--- src/rtl/uart_rx_bps.sv ---
// UART receiver (8N1 default, LSB first) driven by an external mid-bit baud tick generator.
// Define UART_RX_PARITY_EN to add a PARITY state, the PARITY_ODD parameter and the parity_err port.
module uart_rx_bps #(
  parameter int DATA_BITS   = 8,
  parameter int SYNC_STAGES = 2
`ifdef UART_RX_PARITY_EN
  , parameter bit PARITY_ODD = 1'b0
`endif
) (
  input  logic                 clk,
  input  logic                 rst,
  input  logic                 rx,
  input  logic                 bps_clk,
  output logic                 bps_start,
  output logic [DATA_BITS-1:0] rx_data,
  output logic                 rx_valid,
  output logic                 frame_err,
  output logic                 rx_busy
`ifdef UART_RX_PARITY_EN
  , output logic               parity_err
`endif
);

  localparam int CW = $clog2(DATA_BITS);

  typedef enum logic [2:0] {
    S_IDLE,
    S_START,
    S_DATA,
`ifdef UART_RX_PARITY_EN
    S_PARITY,
`endif
    S_STOP,
    S_BREAK
  } state_t;

  state_t                 state_q;
  logic [SYNC_STAGES-1:0] sync_q;
  logic                   rx_prev_q;
  logic [DATA_BITS-1:0]   shift_q, shift_d;
  logic [CW-1:0]          cnt_q, cnt_d;
  logic [DATA_BITS-1:0]   rx_data_q;
  logic                   bps_start_q, rx_valid_q, frame_err_q, rx_busy_q;
  logic                   rx_s, fall;

  assign rx_s    = sync_q[SYNC_STAGES-1];
  assign fall    = rx_prev_q & ~rx_s;
  assign shift_d = {rx_s, shift_q[DATA_BITS-1:1]};
  assign cnt_d   = cnt_q + 1'b1;

  assign bps_start = bps_start_q;
  assign rx_data   = rx_data_q;
  assign rx_valid  = rx_valid_q;
  assign frame_err = frame_err_q;
  assign rx_busy   = rx_busy_q;

  always_ff @(posedge clk or posedge rst) begin
    if (rst) begin
      sync_q    <= '1;
      rx_prev_q <= 1'b1;
    end else begin
      sync_q    <= {sync_q[SYNC_STAGES-2:0], rx};
      rx_prev_q <= rx_s;
    end
  end

`ifdef UART_RX_PARITY_EN
  logic par_q, par_bad_q, parity_err_q;
  assign parity_err = parity_err_q;
`endif

  always_ff @(posedge clk or posedge rst) begin
    if (rst) begin
      state_q      <= S_IDLE;
      shift_q      <= '0;
      cnt_q        <= '0;
      rx_data_q    <= '0;
      bps_start_q  <= 1'b0;
      rx_valid_q   <= 1'b0;
      frame_err_q  <= 1'b0;
      rx_busy_q    <= 1'b0;
`ifdef UART_RX_PARITY_EN
      par_q        <= 1'b0;
      par_bad_q    <= 1'b0;
      parity_err_q <= 1'b0;
`endif
    end else begin
      rx_valid_q   <= 1'b0;
      frame_err_q  <= 1'b0;
`ifdef UART_RX_PARITY_EN
      parity_err_q <= 1'b0;
`endif
      case (state_q)
        S_IDLE: if (fall) begin
          state_q     <= S_START;
          bps_start_q <= 1'b1;
          rx_busy_q   <= 1'b1;
        end
        S_START: if (bps_clk) begin
          if (rx_s) begin
            // Line back high at mid start bit: treat as a glitch.
            state_q     <= S_IDLE;
            bps_start_q <= 1'b0;
            rx_busy_q   <= 1'b0;
          end else begin
            state_q <= S_DATA;
            cnt_q   <= '0;
`ifdef UART_RX_PARITY_EN
            par_q   <= 1'b0;
`endif
          end
        end
        S_DATA: if (bps_clk) begin
          shift_q <= shift_d;
          cnt_q   <= cnt_d;
`ifdef UART_RX_PARITY_EN
          par_q   <= par_q ^ rx_s;
          if (cnt_q == CW'(DATA_BITS-1)) state_q <= S_PARITY;
`else
          if (cnt_q == CW'(DATA_BITS-1)) state_q <= S_STOP;
`endif
        end
`ifdef UART_RX_PARITY_EN
        S_PARITY: if (bps_clk) begin
          par_bad_q <= (par_q ^ rx_s) != PARITY_ODD;
          state_q   <= S_STOP;
        end
`endif
        S_STOP: if (bps_clk) begin
          bps_start_q <= 1'b0;
          if (rx_s) begin
            rx_data_q    <= shift_q;
            rx_valid_q   <= 1'b1;
            rx_busy_q    <= 1'b0;
            state_q      <= S_IDLE;
`ifdef UART_RX_PARITY_EN
            parity_err_q <= par_bad_q;
`endif
          end else begin
            frame_err_q <= 1'b1;
            state_q     <= S_BREAK;
          end
        end
        S_BREAK: if (rx_s) begin
          state_q   <= S_IDLE;
          rx_busy_q <= 1'b0;
        end
        default: begin
          state_q     <= S_IDLE;
          bps_start_q <= 1'b0;
          rx_busy_q   <= 1'b0;
        end
      endcase
    end
  end

endmodule

--- config.mk ---
export PLATFORM = ihp-sg13g2
export DESIGN_NAME = uart_rx_bps
export DESIGN_NICKNAME = d
export VERILOG_FILES = /design/src/rtl/uart_rx_bps.sv
export SDC_FILE = /design/constraint.sdc
export NUM_CORES = 1
export LEC_CHECK = 0
export ABC_CLOCK_PERIOD_IN_PS = 1050
export BUFFER_PORTS_ARGS = -buffer_cell sg13g2_buf_2
export CORE_MARGIN = 20
export CORE_UTILIZATION = 55
export DETAILED_ROUTE_END_ITERATION = 10
export PLACE_DENSITY = 0.79
export SLEW_MARGIN = 20
export SYNTH_ARGS = -nofsm -noshare
export SYNTH_HDL_FRONTEND = slang
export SYNTH_SLANG_ARGS = --single-unit
--- constraint.sdc ---
create_clock -name clk -period 1.05 [get_ports clk]
set_input_delay 0.0525 -clock clk [delete_from_list [all_inputs] [get_ports clk]]
set_output_delay 0.0525 -clock clk [all_outputs]
set_load 0.01 [all_outputs]
* Yosys cells after proc, flatten, opt, wreduce, memory -nomap -nowiden *
Index checks and enable logic that the tools add are counted.

operators by class
  bitwise operators = 4
  reductions and logical operators = 10
  add/sub/neg operators = 1
  equality and inequality tests = 14
  multiplexer cells = 27

operators with widths
  cell                                                  count
  two-way mux 3 bit                                     10
  != test 2 bit (second input constant)                 8
  case mux 3 bit (5 select lines)                       1
  two-way mux 1 bit                                     12
  case mux 1 bit (4 select lines)                       2
  equality test 3 x 2 -> 1 bit (second input constant)  2
  equality test 3 bit (second input constant)           2
  case mux 3 bit (2 select lines)                       1
  AND reduction 3 bit                                   2
  AND reduction 6 bit                                   1
  AND reduction 5 bit                                   1
  AND reduction 4 bit                                   1
  OR reduction 2 bit                                    2
  adder 3 x 1 -> 3 bit (second input constant)          1
  equality test 3 x 1 -> 1 bit (second input constant)  1
  zero test 3 bit                                       1
  NOT 1 bit                                             3
  two-way mux 2 bit                                     1
  != test 2 x 1 -> 1 bit (second input constant)        1
  AND reduction 2 bit                                   1
  nonzero test 2 bit                                    1
  AND 1 bit                                             1

word-level totals
  bits in registers = 29
  input bits = 4

* Depth between registers and ports, before layout *
  depth after elaboration = 4
  gate-level depth with buffers = 6
  depth with buffers taken out = 4

* Worst setup path after synthesis *
No wires, ideal clock.

  path kind = register -> register
  start point = reg state_q[2]
  end point = reg rx_data_q[0], in the netlist rx_data[0]
  data required time = 0.928 ns
  stages on the path, launching flop included = 6
  library setup time = 0.122 ns
  path buffers = 2
  arrival = 0.786 ns
  setup slack = 0.142 ns
  path through = dfrbpq_1 > buf_16 > nand2b_2 > nor3_2 > buf_8 > mux2_1

on the way
  cells in the longest elaborated chain, start to end = 2

RTL lines
  what                           RTL line  RTL
  from (decl)                    37        state_t state_q;
  from (signal assigned)         74        state_q <= S_IDLE;
  from (signal assigned)         95        state_q <= S_START;
  from (signal assigned)         102       state_q <= S_IDLE;
  equality test 3 x 2 -> 1 bit   93        case (state_q)
  AND reduction 3 bit (no line)  n/a
  to (signal assigned)           132       rx_data_q <= shift_q;
  to (decl)                      42        logic [DATA_BITS-1:0] rx_data_q;

No other way between the ends.
A chain may end at the register's enable or synchronous reset.

* Worst setup path in the final report *
  start point = reg state_q[2]
  end point = reg rx_data_q[3], in the netlist rx_data[3]

The elaborated chain is that of the path after synthesis.

==> impl_results.rst <==
.. list-table::
   :header-rows: 1

   * - Metric
     - Value
   * - Buffer depth of the longest clock path
     - 2
   * - Worst-path cell with the longest stage delay
     - dfrbpq_1
   * - Worst Hold Margin
     - 0.05829 ns
   * - Layout area overhead
     - 9.353%
   * - Dpl hpwl
     - 2.383 mm
   * - Metal4 track demand over resource in global routing
     - 0
   * - Post-route minimum period
     - 0.9360 ns
   * - Antenna violation net count after detailed routing
     - 0
   * - Worst Skew
     - 0.01122 ns
   * - Global placer's final weighted congestion
     - 0.4882
   * - Worst Setup End Kind
     - register
   * - Synthesis-stage register bit count
     - 29
   * - Peak Freq
     - 1068 MHz
   * - Leakage
     - 97.12 nW
   * - Start-to-end type of the worst setup path
     - reg2reg
   * - Ports
     - 16
   * - Overall routing resource usage
     - 0.04637
   * - Most frequent cells in the layout
     - dfrbpq_1, buf_2, mux2_1, buf_1, inv_1
   * - Metal3 WL
     - 1.420 mm
   * - Setup repair after global routing missed its margin
     - no
   * - Signal arrival time at the worst endpoint
     - 1.05 ns
   * - Cell types with the largest area share after synthesis
     - dfrbpq_1, mux2_1, buf_8
   * - Total clock sinks
     - 29
   * - Vertical die dimension
     - 105.1 um
   * - Total of hold buffers inserted after clock tree synthesis
     - 1
   * - Synth unique cells
     - 23
   * - Crit path largest cell delay
     - 0.21 ns
   * - Status
     - completed
   * - Total DRC errors in the routed layout
     - 0
   * - Metal4 wire length
     - 78 um
   * - Final hold viol count
     - 0
   * - Via count normalized by instance count
     - 5.846
   * - Hold/Removal Path Class
     - in2reg
   * - Netlist area before placement
     - 2328 um^2
   * - Number of well-tap cells placed
     - 0
   * - Global-route wire length before repair
     - 5.299 mm
   * - Max-Cap Viols
     - 0
   * - Number of buffers created by CTS
     - 9
   * - Largest delay contributor family on the critical path
     - simple AND/OR/NAND/NOR gates
   * - Post-Syn Instances
     - 102
   * - Number of H-tree branching levels
     - 3
   * - Busiest grt layer
     - Metal2
   * - Post-Route WL
     - 3.193 mm
   * - Largest net degree at the start of global routing
     - 9
   * - Number of synthesis warnings
     - 1
   * - Startpoint kind of the worst setup timing path
     - register
   * - Final instance area
     - 2546 um^2
   * - Initial Utilization
     - 0.5940
   * - Metal2 routing resource usage after global routing
     - 0.1220
   * - Worst Max-Slew Pin Slew
     - 0.2156 ns
   * - Cell type with the largest total area after synthesis
     - dfrbpq_1
   * - Average wire length per cell after detail routing
     - 23.48 um
   * - Via Count
     - 795
   * - Global route total overflow
     - 0
   * - Clock Pin Slew Worst Setup and Hold Paths
     - 0.05 ns
   * - Peak VDD IR
     - 9.349 mV
   * - Number of iterations in the first detailed-routing pass
     - 4
   * - Power per cell area
     - 1292 nW/um^2
   * - Number of nets at the end of the flow
     - 139
   * - Area share of the largest cell type after synthesis
     - 0.6103
   * - Number of input and output port buffers inserted
     - 15
   * - Seq/Total Area, Yosys
     - 0.6103
   * - Crit path cell chain
     - nand2b_2 -> nor3_2 -> buf_2 -> mux2_1
   * - Final max-slew violation count
     - 0
   * - Number of resized instances in the post-cts repair step
     - 0
   * - Antenna violations before repair
     - 0
   * - Tightest slew margin relative to the limit
     - 0.9140
   * - Leading cell type in the layout, fill and taps excluded
     - dfrbpq_1
   * - Nets in the synthesized netlist
     - 106
   * - Avg Synthesized Cell Area
     - 22.82 um^2
   * - Width of the chip
     - 105.1 um
   * - Req. time, crit path
     - 1.16 ns
   * - Floorplan die area
     - 11040 um^2
   * - Row count
     - 16
   * - Layout fillers
     - 208
   * - Total routed wire length on the Metal2 layer
     - 1.694 mm
   * - Post-CTS setup buffer count
     - 0
   * - Diode insertion count for antenna repair
     - 0
   * - Number of global-route vias before repair
     - 863
   * - Buffering stage count on the worst path with inverters included
     - 1
   * - Count of non-filler cells in the finished layout
     - 136
   * - Crit-path max FO
     - 6
   * - Post-route clock period utilization
     - 0.8914
   * - Post-route setup TNS
     - 0 ns
   * - Fraction of layout cells with a size suffix above 1
     - 0.2206
   * - CTS tree
     - built
   * - Final Core Density
     - 0.6495
   * - Max-fanout violation count
     - 0
   * - Clock insertion delay at the later pin of the skew report
     - 0.23 ns
   * - Std-Cell Core Area
     - 3919 um^2
   * - Setup-violating endpoint count in the final report
     - 0
   * - Area post-placement
     - 2431 um^2
   * - Initial drt markers
     - 24
   * - CTS Root Buffer Type
     - buf_2
   * - GR Metal3 Demand/Resource
     - 0.07036
   * - Number of placed instances with taps included
     - 123
cells in the mapped netlist (all sizes together):
cell type	number
o21ai	5
mux2	17
nor2b	4
nand3b	1
nand2b	5
a21o	4
nand2	6
inv	4
a21oi	4
dfrbpq	29
buf	5
and2	2
nor2	6
nor3	5
or2	1
a22oi	2
nand3	2
sequential cells by signal, summed over array words and instances (netlist names):
register	flops
rx_valid	1
rx_busy	1
cnt_q	3
rx_prev_q	1
frame_err	1
rx_data	8
sync_q	2
bps_start	1
state_q	3
shift_q	8
through the flow:
step	power, mW	setup slack (ns)
finish	3.288	0.1140
global route	3.462	0.03192
CTS	3.316	0.1046
detailed placement	2.894	0.1200
global placement	2.855	0.1417
floorplan	2.678	0.1419
tightest hold or removal path: cells and delay by family:
kind / cells / cell delay [ns]
AND/OR/NAND/NOR: 1 / 0.04
AO/OA/AOI/OAI: 1 / 0.07
buffers and inverters: 1 / 0.08
per-layer routing:
layer	part of all wire	vias to the layer above
Metal1	-	433
Metal2	0.53	349
Metal3	0.44	13
Metal4	0.024	0
Metal5	0	-
power by group:
| group | total, mW | switching [mW] | internal (mW) |
|---|---|---|---|
| logic | 0.688 | 0.287 | 0.401 |
| clock network | 0.428 | 0.252 | 0.176 |
| registers | 2.17 | 0.181 | 1.99 |
final cells by class:
| class | count | area (um^2) | share of cell area |
|---|---|---|---|
| inverters | 4 | 21.77 | 0.008553 |
| flip-flops and latches | 29 | 1421 | 0.5581 |
| clock buffers | 9 | 81.65 | 0.03207 |
| repair buffers | 27 | 250.4 | 0.09836 |
| clock inverters | 3 | 16.33 | 0.006415 |
| multi-input cells | 64 | 754.8 | 0.2965 |
final timing paths:
kind / slack (ns) / cells after the start / end / start
setup reg to reg: 0.11 / 4 / rx_data[3] / state_q[2]
hold / removal: 0.06 / 3 / state_q[0] / bps_clk
hold reg to reg: 0.20 / 0 / sync_q[1] / sync_q[0]
min in group asynchronous: 0.12 / 2 / rx_data[0] / rst
max in group asynchronous: 0.65 / 3 / sync_q[0] / rst
setup / recovery: 0.11 / 4 / rx_data[3] / state_q[2]
cell families after synthesis:
logic type,Yosys count,share of synthesized area
flip-flops,29,0.6103
buffers and inverters,9,0.06547
multiplexers,17,0.1325
AO/OA/AOI/OAI,15,0.06622
AND/OR/NAND/NOR,32,0.1255
(Power assumes the default switching activity.)
